==> src/rtl/lsu_pkg.sv <==
// rtl/lsu_pkg.sv - shared encodings and sizes for the load/store unit
//
// Purpose: request-op encodings, FSM state enum and memory geometry used by
// load_store_unit and lsu_agen. No ports.

package lsu_pkg;

  localparam int ADDR_W    = 10;            // word-index width of data memory
  localparam int DATA_W    = 32;            // data word width
  localparam int OFFS_W    = 16;            // immediate offset width
  localparam int MEM_WORDS = 1 << ADDR_W;   // 1024 words

  typedef enum logic [1:0] {
    OP_NONE = 2'b00,
    OP_LW   = 2'b01,
    OP_SW   = 2'b10,
    OP_RSV  = 2'b11
  } req_op_e;

  typedef enum logic [2:0] {
    ST_IDLE    = 3'd0,
    ST_AGEN    = 3'd1,
    ST_ACCESS  = 3'd2,
    ST_CAPTURE = 3'd3,
    ST_RESP    = 3'd4
  } lsu_state_e;

  // Only LW and SW reach memory; NONE and RSV complete with a fault.
  function automatic logic op_is_legal(req_op_e op);
    return (op == OP_LW) || (op == OP_SW);
  endfunction

endpackage

==> src/rtl/lsu_agen.sv <==
// rtl/lsu_agen.sv - effective-address generation and address checks
//
// Purpose: ea = base + sign_extend(offset) mod 2^32, plus word index and the
// alignment / range flags used by the load/store FSM. Purely combinational.
// Ports:
//   base         in   32       base register value
//   offset       in   OFFS_W   signed byte offset
//   ea           out  32       effective byte address
//   word_idx     out  ADDR_W   word index ea[ADDR_W+1:2]
//   misaligned   out  1        ea[1:0] != 0
//   out_of_range out  1        ea above the last memory word

module lsu_agen #(
  parameter int ADDR_W = 10,
  parameter int OFFS_W = 16
) (
  input  logic [31:0]       base,
  input  logic [OFFS_W-1:0] offset,
  output logic [31:0]       ea,
  output logic [ADDR_W-1:0] word_idx,
  output logic              misaligned,
  output logic              out_of_range
);

  // Wraps mod 2^32, so a negative offset below zero lands at a huge address
  // and is rejected by the range check rather than aliasing low memory.
  assign ea           = base + {{(32-OFFS_W){offset[OFFS_W-1]}}, offset};
  assign word_idx     = ea[ADDR_W+1:2];
  assign misaligned   = |ea[1:0];
  assign out_of_range = |ea[31:ADDR_W+2];

endmodule

==> src/rtl/load_store_unit.sv <==
// rtl/load_store_unit.sv - multicycle load/store stage in front of data_memory
//
// Purpose: accepts one LW/SW request, generates and checks the effective
// address, drives MemR/MemW with fixed timing, captures read data into LMD
// and reports done (with fault) back to the control FSM.
// Ports:
//   clk, rst                 clock, asynchronous active-low reset
//   req_valid/req_ready      request handshake (ready only in IDLE)
//   req_op, req_opcode       operation (00 none, 01 LW, 10 SW, 11 rsv), opcode
//   base, offset, store_data request operands
//   mem_opcode, mem_addr     to data_memory (mem_addr = {0, word index})
//   mem_wdata, MemR, MemW    to data_memory
//   mem_rdata                from data_memory
//   lmd                      load memory data register
//   done, fault, busy        completion pulse, fault pulse, not-IDLE

module load_store_unit #(
  parameter int ADDR_W = $clog2(lsu_pkg::MEM_WORDS),
  parameter int DATA_W = lsu_pkg::DATA_W,
  parameter int OFFS_W = lsu_pkg::OFFS_W
) (
  input  logic              clk,
  input  logic              rst,
  input  logic              req_valid,
  output logic              req_ready,
  input  logic [1:0]        req_op,
  input  logic [5:0]        req_opcode,
  input  logic [31:0]       base,
  input  logic [OFFS_W-1:0] offset,
  input  logic [DATA_W-1:0] store_data,
  output logic [5:0]        mem_opcode,
  output logic [31:0]       mem_addr,
  output logic [DATA_W-1:0] mem_wdata,
  output logic              MemR,
  output logic              MemW,
  input  logic [DATA_W-1:0] mem_rdata,
  output logic [DATA_W-1:0] lmd,
  output logic              done,
  output logic              fault,
  output logic              busy
);

  import lsu_pkg::*;

  lsu_state_e        state_q;
  req_op_e           op_q;
  logic [5:0]        opcode_q;
  logic [31:0]       base_q;
  logic [OFFS_W-1:0] offset_q;
  logic [DATA_W-1:0] sdata_q;

  logic [5:0]        mem_opcode_q;
  logic [31:0]       mem_addr_q;
  logic [DATA_W-1:0] mem_wdata_q;
  logic              memr_q;
  logic              memw_q;
  logic [DATA_W-1:0] lmd_q;
  logic              done_q;
  logic              fault_q;
  logic              ready_q;
  logic              busy_q;

  logic [31:0]       ea;
  logic [ADDR_W-1:0] word_idx;
  logic              misaligned;
  logic              out_of_range;
  logic              agen_fault;
  logic              unused_ea;

  lsu_agen #(
    .ADDR_W (ADDR_W),
    .OFFS_W (OFFS_W)
  ) u_agen (
    .base         (base_q),
    .offset       (offset_q),
    .ea           (ea),
    .word_idx     (word_idx),
    .misaligned   (misaligned),
    .out_of_range (out_of_range)
  );

  // The full byte address is only consumed through word_idx and the flags.
  assign unused_ea  = ^ea;
  assign agen_fault = misaligned | out_of_range | ~op_is_legal(op_q);

  // All outputs are registered; each state transition sets up the strobes
  // and pulses that must be visible during the state being entered.
  always_ff @(posedge clk or negedge rst) begin
    if (!rst) begin
      state_q      <= ST_IDLE;
      op_q         <= OP_NONE;
      opcode_q     <= '0;
      base_q       <= '0;
      offset_q     <= '0;
      sdata_q      <= '0;
      mem_opcode_q <= '0;
      mem_addr_q   <= '0;
      mem_wdata_q  <= '0;
      memr_q       <= 1'b0;
      memw_q       <= 1'b0;
      lmd_q        <= '0;
      done_q       <= 1'b0;
      fault_q      <= 1'b0;
      ready_q      <= 1'b1;
      busy_q       <= 1'b0;
    end else begin
      case (state_q)
        ST_IDLE: begin
          if (req_valid && ready_q) begin
            op_q     <= req_op_e'(req_op);
            opcode_q <= req_opcode;
            base_q   <= base;
            offset_q <= offset;
            sdata_q  <= store_data;
            ready_q  <= 1'b0;
            busy_q   <= 1'b1;
            state_q  <= ST_AGEN;
          end
        end

        ST_AGEN: begin
          if (agen_fault) begin
            // Memory-facing registers keep the previous request's values.
            done_q  <= 1'b1;
            fault_q <= 1'b1;
            state_q <= ST_RESP;
          end else begin
            mem_addr_q   <= {{(32-ADDR_W){1'b0}}, word_idx};
            mem_wdata_q  <= sdata_q;
            mem_opcode_q <= opcode_q;
            if (op_q == OP_SW) begin
              memw_q <= 1'b1;
            end else begin
              memr_q <= 1'b1;
            end
            state_q <= ST_ACCESS;
          end
        end

        ST_ACCESS: begin
          if (op_q == OP_SW) begin
            memw_q  <= 1'b0;
            done_q  <= 1'b1;
            state_q <= ST_RESP;
          end else begin
            // MemR stays high through CAPTURE so readData is settled.
            state_q <= ST_CAPTURE;
          end
        end

        ST_CAPTURE: begin
          memr_q  <= 1'b0;
          lmd_q   <= mem_rdata;
          done_q  <= 1'b1;
          state_q <= ST_RESP;
        end

        ST_RESP: begin
          done_q  <= 1'b0;
          fault_q <= 1'b0;
          ready_q <= 1'b1;
          busy_q  <= 1'b0;
          state_q <= ST_IDLE;
        end

        default: begin
          memr_q  <= 1'b0;
          memw_q  <= 1'b0;
          done_q  <= 1'b0;
          fault_q <= 1'b0;
          ready_q <= 1'b1;
          busy_q  <= 1'b0;
          state_q <= ST_IDLE;
        end
      endcase
    end
  end

  assign req_ready  = ready_q;
  assign busy       = busy_q;
  assign mem_opcode = mem_opcode_q;
  assign mem_addr   = mem_addr_q;
  assign mem_wdata  = mem_wdata_q;
  assign MemR       = memr_q;
  assign MemW       = memw_q;
  assign lmd        = lmd_q;
  assign done       = done_q;
  assign fault      = fault_q;

endmodule

==> config.mk <==
export PLATFORM = asap7
export DESIGN_NAME = load_store_unit
export DESIGN_NICKNAME = d
export VERILOG_FILES = /design/src/rtl/lsu_pkg.sv /design/src/rtl/lsu_agen.sv /design/src/rtl/load_store_unit.sv
export SDC_FILE = /design/constraint.sdc
export NUM_CORES = 1
export LEC_CHECK = 0
export ABC_AREA = 1
export BUFFER_PORTS_ARGS = -buffer_cell BUFx2_ASAP7_75t_R
export CAP_MARGIN = 20
export CORE_ASPECT_RATIO = 0.8
export CORE_MARGIN = 1
export CORE_UTILIZATION = 31
export CORNER = BC
export CTS_CLUSTER_DIAMETER = 30
export DETAILED_ROUTE_END_ITERATION = 7
export RECOVER_POWER = 50
export SETUP_SLACK_MARGIN = 2.0
export SYNTH_ARGS = -nofsm -noshare
export SYNTH_HDL_FRONTEND = slang
export SYNTH_SLANG_ARGS = --single-unit
==> constraint.sdc <==
# times in ps, capacitances in fF
create_clock -name clk -period 1010 [get_ports clk]
set_input_delay 50.5 -clock clk [delete_from_list [all_inputs] [get_ports clk]]
set_output_delay 50.5 -clock clk [all_outputs]
set_load 1 [all_outputs]
* Word level (Yosys, flattened, before mapping)
Cells that the tools add are included.
** Word-level totals
- Register bits :: 177
- Output and inout bits :: 108
- Bits of input ports :: 123
** Cells by class
- Add/sub/neg operators :: 1
- Bitwise logic cells :: 9
- Equality and inequality tests :: 12
- Reductions and logical operators :: 16
- Multiplexer cells :: 18
** Operators by type and width (number)
- adder 32 bit :: 1
- OR reduction 20 bit :: 1
- != test 2 bit, second input constant :: 6
- one-hot mux 3 bit (4 select lines) :: 1
- OR reduction 3 bit :: 4
- 2-to-1 mux 3 bit :: 3
- 2-to-1 mux 1 bit :: 8
- one-hot mux 1 bit (2 select lines) :: 4
- AND reduction 2 bit :: 4
- inverter 1 bit :: 7
- equality test 3 x 2 -> 1 bit, second input constant :: 2
- AND reduction 3 bit :: 2
- one-hot mux 1 bit (4 select lines) :: 1
- AND reduction 4 bit :: 1
- equality test 3 x 1 -> 1 bit, second input constant :: 1
- equality test 3 bit, second input constant :: 1
- zero test 3 bit :: 1
- one-hot mux 1 bit (3 select lines) :: 1
- equality test 2 x 1 -> 1 bit, second input constant :: 1
- equality test 2 bit, second input constant :: 1
- OR 1 bit :: 2
- OR reduction 2 bit :: 1
- logical AND 1 bit :: 1
- logical OR 1 bit :: 1

* Longest topological paths before layout
Gate-level depths: netlist of run 1.
- Depth after elaboration :: 6
- Gate-level depth with buffers :: 22

* Hierarchy
A second synthesis of run 1 with hierarchy kept.
** Second synthesis, totals
- Cell total of the unflattened synthesis :: 1267
- Area total of the unflattened synthesis :: 165.964 um^2
** By module, submodules not included
- load_store_unit :: area each 113.695 um^2, times used 1, cells an instance 756
- lsu_agen :: area each 52.269 um^2, times used 1, cells an instance 511

* Worst setup path after synthesis of run 1
No wires, ideal clock.
- Path kind :: flip-flop to flip-flop
- Start :: reg offset_q[15]
- End :: reg mem_wdata_q[26], in the netlist mem_wdata[26]
- Arrival :: 325.3 ps
- Path slack :: 669.7 ps
- Required time :: 995.0 ps
- Path buffers :: 4
- Clock period less this slack :: 340.3 ps
- Cell stages (with the launch flop) :: 22
- Path through :: DFFASRHQNx1 -> BUFx6f -> BUFx12f -> XNOR2x2 -> NOR2x2 -> NAND2x2 -> INVx2 -> NAND2x2 -> INVx2 -> AOI21x1 -> OAI21x1 -> NOR2x2 -> NOR2x2 -> NAND3x1 -> NOR2x1 -> NAND2x2 -> INVx2 -> NAND2x2 -> BUFx6f -> BUFx12f -> OAI21x1 -> NAND2x2
** On the way
- Longest elaborated chain between the ends :: 6
** RTL lines
- start: declaration :: line load_store_unit.sv:49 : logic [OFFS_W-1:0] offset_q;
- start signal: assignment :: line load_store_unit.sv:113 : offset_q <= offset;
- adder 32 bit :: line lsu_agen.sv:27 : assign ea = base + {{(32-OFFS_W){offset[OFFS_W-1]}}, offset};
- OR reduction 20 bit :: line lsu_agen.sv:30 : assign out_of_range = |ea[31:ADDR_W+2];
- OR 1 bit (2 in series) :: line load_store_unit.sv:84 : assign agen_fault = misaligned | out_of_range | ~op_is_legal(op_q);
- inverter 1 bit (no line)
- AND reduction 2 bit (no line)
- end signal: assignment :: line load_store_unit.sv:129 : mem_wdata_q <= sdata_q;
- end: declaration :: line load_store_unit.sv:54 : logic [DATA_W-1:0] mem_wdata_q;
No other way between the ends.
A chain may end at the register's enable or synchronous reset.

* Worst setup path in the final report of run 1
- Start :: reg offset_q[15]
- End :: reg mem_opcode_q[3], in the netlist mem_opcode[3]
** On the way
- Longest elaborated chain between the ends :: 6
** RTL lines
- adder 32 bit :: line lsu_agen.sv:27
- OR reduction 20 bit :: line lsu_agen.sv:30
- OR 1 bit (2 in series) :: line load_store_unit.sv:84
- inverter 1 bit (no line)
- AND reduction 2 bit (no line)
- end signal: assignment :: line load_store_unit.sv:130 : mem_opcode_q <= opcode_q;
- end: declaration :: line load_store_unit.sv:52 : logic [5:0] mem_opcode_q;
No other way between the ends.

==> summary.txt, run 1 <==
DIE HEIGHT -> 23.8 um
Simple-Gate Fraction of Synth Area -> 27.8%
HP Class -> primary input to flip-flop
r2r startpoint -> offset_q[15]$_DFFE_PN0P_
final WL -> 4250 um
post-synthesis xor/xnor area fraction -> 6.28%
worst rel slew slack -> 7.67%
WL M4 -> 359 um
hold endpoint -> sdata_q[1]$_DFFE_PN0P_
CP max FO -> 26
H-tree Lvls -> 4
compound-gate portion of the synthesized area -> 18.7%
Post-DP HPWL -> 3260 um
fin crit period -> 521 ps
latest clock arrival within the worst-skew pair -> 65 ps
Post-Syn Instances -> 1,424
hold wc startpoint -> store_data[1]
Hold Crit Depth -> 3
gr ovfl total -> 0
Synth top area share -> 36.4%
Buffers on Ports -> 208
Synth-to-Final Area Change -> 19.2%
CTS Root Cell -> BUFx8
DIE WIDTH -> 29.2 um
final worst-path cycle share -> 51.5%
non-filler cells, final -> 2,037
antenna viol nets, final -> 0
Synth area leader -> DFFASRHQNx1
setup TNS -> 0 ps
CTS tree -> built
clock buffer depth -> 2
WL M2 -> 1820 um
Worst Setup End Kind -> flip-flop
cts bufs inserted -> 17
Reg-to-Reg End -> mem_opcode[3]$_DFFE_PN0P_
clock-pin slew on the worst setup and hold paths -> 12 ps
Adder-Cell Fraction of Synth Area -> 0%
CORE AREA -> 588 um2
Pre-antenna DRT Iters -> 3
VDD IR max -> 1.97 mV
Post-Syn Area -> 184 um2
Worst R2R Path Depth -> 18
outcome -> completed
row count -> 80
DR WL/cell -> 2.09 um
P per Cell Area -> 2240 mW/mm2
initial drt markers -> 345
Static Leak -> 122 nW
slew at the pin closest to its max-slew limit -> 295 ps
CP Data Arrival Time -> 572 ps
Synth cell types -> 34
Setup Viol. Count Final -> 0
max-slew violations -> 0
die area -> 696 um2
Initial Util -> 31.3%
startpoint types -> flip-flop
post-synthesis sequential area ratio -> 36.4%
reg-to-reg setup timing slack -> 489 ps
mean post-synth cell area -> 0.129 um2
post-synthesis register bit count -> 177
fmax -> 1920 MHz
Syn. warnings -> 1
I/O pins -> 231
nets -> 1,946
Worst Path Required -> 1061 ps
unrepaired setup endpoints after global routing -> false
vias in the first global route -> 12,100
fraction of layout cells with a size suffix above 1 -> 25.8%
# diodes -> 0
final hold violation count -> 0
total number of vias -> 13,200
GP Congestion -> 0.588
Clock Sinks -> 177
first-pass GRT wire length -> 6540 um
gr usage total -> 7.47%
Max Clock Skew -> 11.9 ps
DRC -> 0
largest family of logic cells by synthesized area -> simple AND/OR/NAND/NOR gates
# placed instances -> 1,941
via/cell ratio -> 6.48
largest net degree at the start of global routing -> 86
top post-synthesis cells by area -> DFFASRHQNx1 (36%), OAI21x1 (7.3%), NAND2x1 (6.7%), NOR2x1 (6.4%), AO21x1 (6.2%)
Crit Path Class -> flip-flop to flip-flop
M3 Wirelength -> 1930 um
max-cap violations -> 0
-- cells in the final DEF, fill, tap and decap left out, drive strengths merged, types with 5 or more instances in the layout --
master,Yosys,routed
BUF,97,299
INV,256,261
DFFASRHQN,177,177
TIEHI,1,177
NAND2,168,168
NOR2,144,144
AO21,131,131
OAI21,116,116
AND3,101,101
NAND3,59,59
AOI21,56,56
XOR2,44,44
XNOR2,28,28
TIELO,1,22
OA21,18,18
AND2,13,13
CKINVDC,0,8
NOR3,5,5
-- routing by layer --
metal,global-route usage [%],up-vias,part of all wire (%)
M1,-,5020,-
M2,18.9,7284,43
M3,13.7,730,45
M4,2.22,162,8.4
M5,1.96,0,3.5
M6,0,0,0
M7,0,-,0
-- worst max path at each step --
stage / start / end / slack [ps] / depth (start not counted)
CTS: offset_q[15]$_DFFE_PN0P_ / mem_opcode[3]$_DFFE_PN0P_ / 492 / 18
detailed placement: offset_q[15]$_DFFE_PN0P_ / mem_wdata[27]$_DFFE_PN0P_ / 494 / 18
global placement: offset_q[15]$_DFFE_PN0P_ / mem_wdata[26]$_DFFE_PN0P_ / 497 / 18
finish: offset_q[15]$_DFFE_PN0P_ / mem_opcode[3]$_DFFE_PN0P_ / 489 / 18
floorplan: offset_q[15]$_DFFE_PN0P_ / mem_wdata[26]$_DFFE_PN0P_ / 670 / 21
global route: offset_q[15]$_DFFE_PN0P_ / mem_wdata[28]$_DFFE_PN0P_ / 469 / 18
-- logic make-up (layout without fill, tap and decap cells) --
kind of cell           Yosys count  in the layout
other                            2            199
flip-flops                     177            177
XOR/XNOR                        72             72
AND/OR/NAND/NOR                492            492
AO/OA/AOI/OAI                  328            328
buffers and inverters          353            568
-- cells in the mapped netlist, drive strengths merged --
library cell,count
NOR3,5
AO221,1
TIEHI,1
AND3,101
OA21,18
INV,256
NAND2,168
BUF,97
NAND3,59
OAI21,116
AO22,1
AOI21,56
XNOR2,28
OA211,2
AOI221,1
NOR2,144
AO21,131
AND2,13
AOI211,2
TIELO,1
OR3,2
DFFASRHQN,177
XOR2,44
-- sequential cells by signal, indices dropped and copies added, names as in the netlist, 2 cells and up --
register	count
base_q	32
lmd	32
mem_addr	10
mem_opcode	6
mem_wdata	32
offset_q	16
op_q	2
opcode_q	6
sdata_q	32
state_q	3
-- power breakdown --
part	total (mW)	leakage [nW]	switching (mW)	internal, mW
clock	0.306	6.89	0.134	0.172
sequential	0.156	18.5	0	0.156
combinational	0.0293	96.8	0.0169	0.0123
-- timing repair --
item / CTS / global route
gates resized for setup: 0 / 0
setup buffers: 0 / 0
hold buffers: 32 / 32
hold endpoints to repair: 43 / 32
-- worst max-delay path, stage by stage, from the launching register on --
cell         delay, ps
DFFASRHQNx1        120
XOR2x2              58
NAND2x1             23
INVx1               11
NAND2x1             13
NOR2x1              13
AND2x2              18
NAND2x1             16
INVx1               10
OAI21x1             14
NAND2x1              9
NOR2x1               9
NAND2x1              8
NOR2x1              12
NAND2x2             11
NOR2x2              50
BUFx3               59
NAND3x1             18
NAND2x2             13
-- stage by stage --
stage / util, % / worst slack, ps / area (um2) / total power [mW] / hold slack, ps
after floorplan: - / 670 / 193 / 0.168 / 24.7
after global placement: 35.1 / 497 / 206 / 0.184 / 38.4
after detailed placement: 35.1 / 494 / 206 / 0.184 / 38.3
after CTS: 37.0 / 492 / 217 / 0.494 / 0.0919
after global routing: 37.3 / 469 / 219 / 0.508 / 0.265
final: 37.3 / 489 / 219 / 0.491 / 3.83
-- area by class of cell --
type                       instances  area, um2
inverter                         256       11.4
fill                            2878        368
tie                              199       8.70
clock buffer                      19       5.55
clock inverter                    13       3.22
sequential                       177       67.1
multi-input combinational        892       97.2
timing repair buffer             280       20.5
tap                              201       5.86
(Power assumes the default switching activity.)
==> run 2: changes to the inputs <==
==> constraint.sdc (replaced) <==
# times in ps, capacitances in fF
create_clock -name clk -period 510 [get_ports clk]
set_input_delay 25.5 -clock clk [delete_from_list [all_inputs] [get_ports clk]]
set_output_delay 25.5 -clock clk [all_outputs]
set_load 1 [all_outputs]
==> run 2 against run 1 <==
Against the previous run: die area unchanged; clock skew fell by 3.7 ps; utilization increased by 3.2 points; combinational power rose to 3.0 times the previous value; wire length rose by 5.0%; first-iteration DRC count shrank 34%; global-route usage is 0.42 points higher; largest cell class unchanged; via count increased by 7.5%; clock power is 110% higher.
==> summary.txt, run 2 (synthesized netlist as in run 1, its figures left out) <==
outcome -> completed
Worst R2R Path Depth -> 20
hold endpoint -> sdata_q[17]$_DFFE_PN0P_
GP Congestion -> 0.583
DR WL/cell -> 1.95 um
Buffers on Ports -> 208
Post-DP HPWL -> 3270 um
CP dominant cell by count -> NAND2x1
initial drt markers -> 228
setup TNS -> 0 ps
via/cell ratio -> 6.19
Setup Viol. Count Final -> 0
H-tree Lvls -> 4
M3 Wirelength -> 2080 um
I/O pins -> 231
commonest non-fill, non-tap cell in the layout -> BUFx2
Pre-antenna DRT Iters -> 4
nets -> 2,199
fraction of layout cells with a size suffix above 1 -> 34.8%
CP Data Arrival Time -> 471 ps
clock-pin slew on the worst setup and hold paths -> 15 ps
total number of vias -> 14,200
latest clock arrival within the worst-skew pair -> 65 ps
P per Cell Area -> 4300 mW/mm2
final hold violation count -> 0
row count -> 80
unrepaired setup endpoints after global routing -> false
Static Leak -> 137 nW
WL M4 -> 360 um
Clock Sinks -> 177
crit-path cells -> BUFx3 -> XOR2x2 -> NAND2x1 -> INVx1 -> NAND2x1 -> NOR2x1 -> AND2x2 -> NAND2x1 -> INVx1 -> OAI21x1 -> NAND2x1 -> NOR2x1 -> NAND2x1 -> NOR2x1 -> NAND2x2 -> INVx2 -> NAND2x2 -> BUFx3 -> OAI21x1 -> NAND2x2
reg-to-reg setup timing slack -> 84 ps
largest net degree at the start of global routing -> 61
Initial Util -> 31.3%
WL M2 -> 1870 um
die area -> 696 um2
cts bufs inserted -> 17
vias in the first global route -> 13,300
commonest non-fill, non-tap cells in the layout -> BUFx2 (520), INVx1 (245), DFFASRHQNx1 (177), TIEHIx1 (177), NAND2x1 (142)
first-pass GRT wire length -> 6970 um
fin crit period -> 426 ps
r2r startpoint -> offset_q[15]$_DFFE_PN0P_
CP peak stage delay -> 43 ps
final worst-path cycle share -> 83.5%
Hold Crit Depth -> 5
CP max FO -> 26
CTS Root Cell -> BUFx8
# diodes -> 0
slew at the pin closest to its max-slew limit -> 218 ps
Finished Core Util -> 40.6%
max-cap violations -> 0
gr usage total -> 7.89%
DRC -> 0
DIE WIDTH -> 29.2 um
max-slew violations -> 0
HP Class -> primary input to flip-flop
hold wc startpoint -> store_data[17]
Reg-to-Reg End -> mem_wdata[19]$_DFFE_PN0P_
PnR Total Power -> 1.03 mW
Worst Path Required -> 555 ps
VDD IR max -> 3.70 mV
non-filler cells, final -> 2,290
startpoint types -> flip-flop
Crit Path Class -> flip-flop to flip-flop
Worst Setup End Kind -> flip-flop
gr ovfl total -> 0
slowest CP cell -> XOR2x2
worst rel slew slack -> 32.0%
antenna viol nets, final -> 0
DIE HEIGHT -> 23.8 um
Max Clock Skew -> 8.19 ps
# placed instances -> 1,949
CORE AREA -> 588 um2
CTS tree -> built
clock buffer depth -> 2
final WL -> 4470 um
Synth-to-Final Area Change -> 29.6%
fmax -> 2350 MHz
final hold slack -> 5.78 ps
# resized after CTS -> 0
-- run 2: cell types whose count changed in the layout (fill, tap and decap cells not counted), sizes merged --
| cell | previous run | this run |
|---|---|---|
| BUF | 299 | 553 |
| INV | 261 | 259 |
| CKINVDC | 8 | 9 |
-- run 2: metrics by stage --
stage / area, um2 / setup WS [ps]
global placement: 207 / 96.1
floorplan: 193 / 170
global route: 239 / 68.8
CTS: 238 / 89.6
detailed placement: 207 / 91.3
finish: 239 / 84.0
-- run 2: power breakdown --
part	internal, mW	total (mW)	leakage, nW	switching [mW]
clock	0.363	0.630	7.27	0.268
sequential	0.308	0.308	18.5	0
combinational	0.0470	0.0880	111	0.0408
-- run 2: worst max-delay path: cells and delay by family, from the launching register on --
kind / cells / cell delay [ps]
XOR/XNOR: 1 / 43
AND/OR/NAND/NOR: 12 / 179
flip-flops: 1 / 39
AO/OA/AOI/OAI: 2 / 24
buffers and inverters: 5 / 102
-- run 2: per-layer routing --
metal / track usage (%) / vias to the layer above
M5: 1.93 / 2
M4: 2.30 / 166
M1: - / 5526
M2: 19.3 / 7806
M7: 0 / -
M3: 15.1 / 686
M6: 0 / 0
-- run 2: final cells by class --
| class | instances | area (um2) |
|---|---|---|
| fillers | 2950 | 349 |
| multi-input cells | 892 | 97.2 |
| flip-flops and latches | 177 | 67.1 |
| repair buffers | 533 | 39.1 |
| inverters | 256 | 11.4 |
| tie cells | 199 | 8.70 |
| clock buffers | 20 | 6.01 |
| well taps | 201 | 5.86 |
| clock inverters | 12 | 3.27 |
-- run 2: how the worst max path moves through the flow --
stage	startpoint	endpoint	slack, ps
global placement	offset_q[15]$_DFFE_PN0P_	mem_wdata[19]$_DFFE_PN0P_	96
global route	offset_q[15]$_DFFE_PN0P_	mem_wdata[19]$_DFFE_PN0P_	69
floorplan	offset_q[15]$_DFFE_PN0P_	mem_wdata[26]$_DFFE_PN0P_	170
CTS	offset_q[7]$_DFFE_PN0P_	mem_wdata[19]$_DFFE_PN0P_	90
finish	offset_q[15]$_DFFE_PN0P_	mem_wdata[19]$_DFFE_PN0P_	84
detailed placement	offset_q[15]$_DFFE_PN0P_	mem_wdata[19]$_DFFE_PN0P_	91
-- run 2: what timing repair did --
item                                   4_1_cts  5_1_grt
hold buffers                               300        9
setup buffers                                0        0
endpoints found under the hold margin      181        9
==> run 3: changes to the inputs <==
==> constraint.sdc (replaced) <==
# times in ps, capacitances in fF
create_clock -name clk -period 429 [get_ports clk]
set_input_delay 21.45 -clock clk [delete_from_list [all_inputs] [get_ports clk]]
set_output_delay 21.45 -clock clk [all_outputs]
set_load 1 [all_outputs]
==> run 3 against run 2 <==
Against the previous run: die area is the same; sequential share of layout area shrank 0.39 points; first-iteration DRC count grew 1.8%; sequential power grew 19%; cell count grew 2.2%; clock power grew 14%; combinational power grew 30%; cell area grew 1.4%; utilization grew 0.57 points; critical path type unchanged; register-to-register slack lost 35 ps; non-clock buffer count grew 51; hold slack lost 2.0 ps; largest power group unchanged.
==> summary.txt, run 3 (synthesized netlist as in run 1, its figures left out) <==
outcome -> completed
slew at the pin closest to its max-slew limit -> 220 ps
gr ovfl total -> 0
final hold violation count -> 0
VDD IR max -> 4.07 mV
fin crit period -> 380 ps
HP Class -> primary input to flip-flop
DIE WIDTH -> 29.2 um
first-pass GRT wire length -> 7040 um
worst rel slew slack -> 31.1%
startpoint types -> flip-flop
largest net degree at the start of global routing -> 103
H-tree Lvls -> 4
max-slew violations -> 0
Crit Path Class -> flip-flop to flip-flop
# placed instances -> 1,949
antenna viol nets, final -> 0
GRT M4 Usage -> 2.46%
vias in the first global route -> 13,600
Sw Share -> 30.4%
Worst R2R Path Depth -> 18
gr usage total -> 7.91%
via/cell ratio -> 6.14
# diodes -> 0
Filler cells -> 2,926
Worst Setup End Kind -> flip-flop
initial drt markers -> 232
Clock Sinks -> 177
GP Congestion -> 0.577
latest clock arrival within the worst-skew pair -> 65 ps
DRC -> 0
Synth-to-Final Area Change -> 31.4%
Worst Path Required -> 481 ps
Initial Util -> 31.3%
Static Leak -> 140 nW
commonest non-fill, non-tap cell in the layout -> BUFx2
clock group share of total power -> 60.0%
Post-DP HPWL -> 3290 um
non-filler cells, final -> 2,340
Hold Crit Depth -> 6
WL M4 -> 360 um
post-route setup slack -> 48.8 ps
fraction of layout cells with a size suffix above 1 -> 36.3%
total number of vias -> 14,400
setup TNS -> 0 ps
Buffers on Ports -> 208
unrepaired setup endpoints after global routing -> false
CTS Root Cell -> BUFx8
die area -> 696 um2
Setup Viol. Count Final -> 0
M3 Wirelength -> 2120 um
switching pwr -> 0.366 mW
WL M2 -> 1860 um
CP Data Arrival Time -> 433 ps
setup bufs post-CTS -> 0
CTS tree -> built
I/O pins -> 231
P per Cell Area -> 4960 mW/mm2
final hold slack -> 3.82 ps
nets -> 2,250
final WL -> 4510 um
max-cap violations -> 0
Max Clock Skew -> 10.3 ps
internal power -> 0.836 mW
final worst-path cycle share -> 88.6%
DR WL/cell -> 1.93 um
clock buffer depth -> 2
GRT Max-Usage Layer -> M2
cts bufs inserted -> 17
fmax -> 2630 MHz
Comb power frac -> 9.5%
M3 Resource Use GR -> 15.4%
DIE HEIGHT -> 23.8 um
Reg power frac -> 30.5%
placed cell areas -> 207 um2
CP max FO -> 26
row count -> 80
Final Cell Area -> 242 um2
grt M2 use -> 18.9%
pre-CTS setup slack -> 48.9 ps
Pre-antenna DRT Iters -> 4
PnR Total Power -> 1.20 mW
clock-pin slew on the worst setup and hold paths -> 13 ps
Finished Core Util -> 41.2%
commonest non-fill, non-tap cells in the layout -> BUFx2 (569), INVx1 (245), DFFASRHQNx1 (177), TIEHIx1 (177), NAND2x1 (142)
CORE AREA -> 588 um2
## run 3: area by class of cell
class / count / area (um2) / share of cell area [%]
tie: 199 / 8.70 / 3.60
multi-input combinational: 892 / 97.2 / 40.2
timing repair buffer: 584 / 43.1 / 17.8
tap: 201 / 5.86 / 2.42
inverter: 256 / 11.4 / 4.70
sequential: 177 / 67.1 / 27.7
clock inverter: 13 / 3.11 / 1.28
clock buffer: 18 / 5.54 / 2.29
## run 3: timing repair
action                     CTS  global route
hold endpoints to repair   147            27
hold buffers               331            27
resized for setup            0             0
setup endpoints to repair    0             0
## run 3: critical path, stage by stage (launching register included)
cell and delay [ps]:
DFFASRHQNx1 42, BUFx6f 22, XNOR2x2 41, NOR2x1 14
INVx1 15, NOR2x1 18, NAND2x1 11, AOI21x1 12
NOR2x1 13, NAND2x1 22, OAI21x1 14, NOR2x1 10
NAND2x1 8, NOR2x1 11, NAND2x2 10, NOR2x2 27
BUFx3 34, NAND3x1 15, NAND2x2 12
## run 3: path summary, 6_finish.rpt
path                                              to  slack [ps]                     start
setup / recovery           mem_opcode[0]$_DFFE_PN0P_          49  offset_q[15]$_DFFE_PN0P_
hold / removal                sdata_q[7]$_DFFE_PN0P_           4             store_data[7]
setup reg to reg           mem_opcode[0]$_DFFE_PN0P_          49  offset_q[15]$_DFFE_PN0P_
hold reg to reg            mem_wdata[11]$_DFFE_PN0P_          36   sdata_q[11]$_DFFE_PN0P_
max in group asynchronous     sdata_q[0]$_DFFE_PN0P_         155                       rst
min in group asynchronous   offset_q[13]$_DFFE_PN0P_          10                       rst
## run 3: power groups by stage
stage          Clock (mW)  Sequential [mW]  Combinational (mW)
3_5_place_dp            0            0.376              0.0569
6_report            0.720            0.367               0.114
5_1_grt             0.757            0.366               0.121
2_1_floorplan           0            0.376              0.0201
3_3_place_gp            0            0.376              0.0567
4_1_cts             0.733            0.367               0.108
## run 3: per-layer routing
metal	up-vias	share of wire (%)
M4	158	8.0
M5	0	3.6
M2	7869	41
M1	5629	-
M7	-	0
M3	707	47
M6	0	0
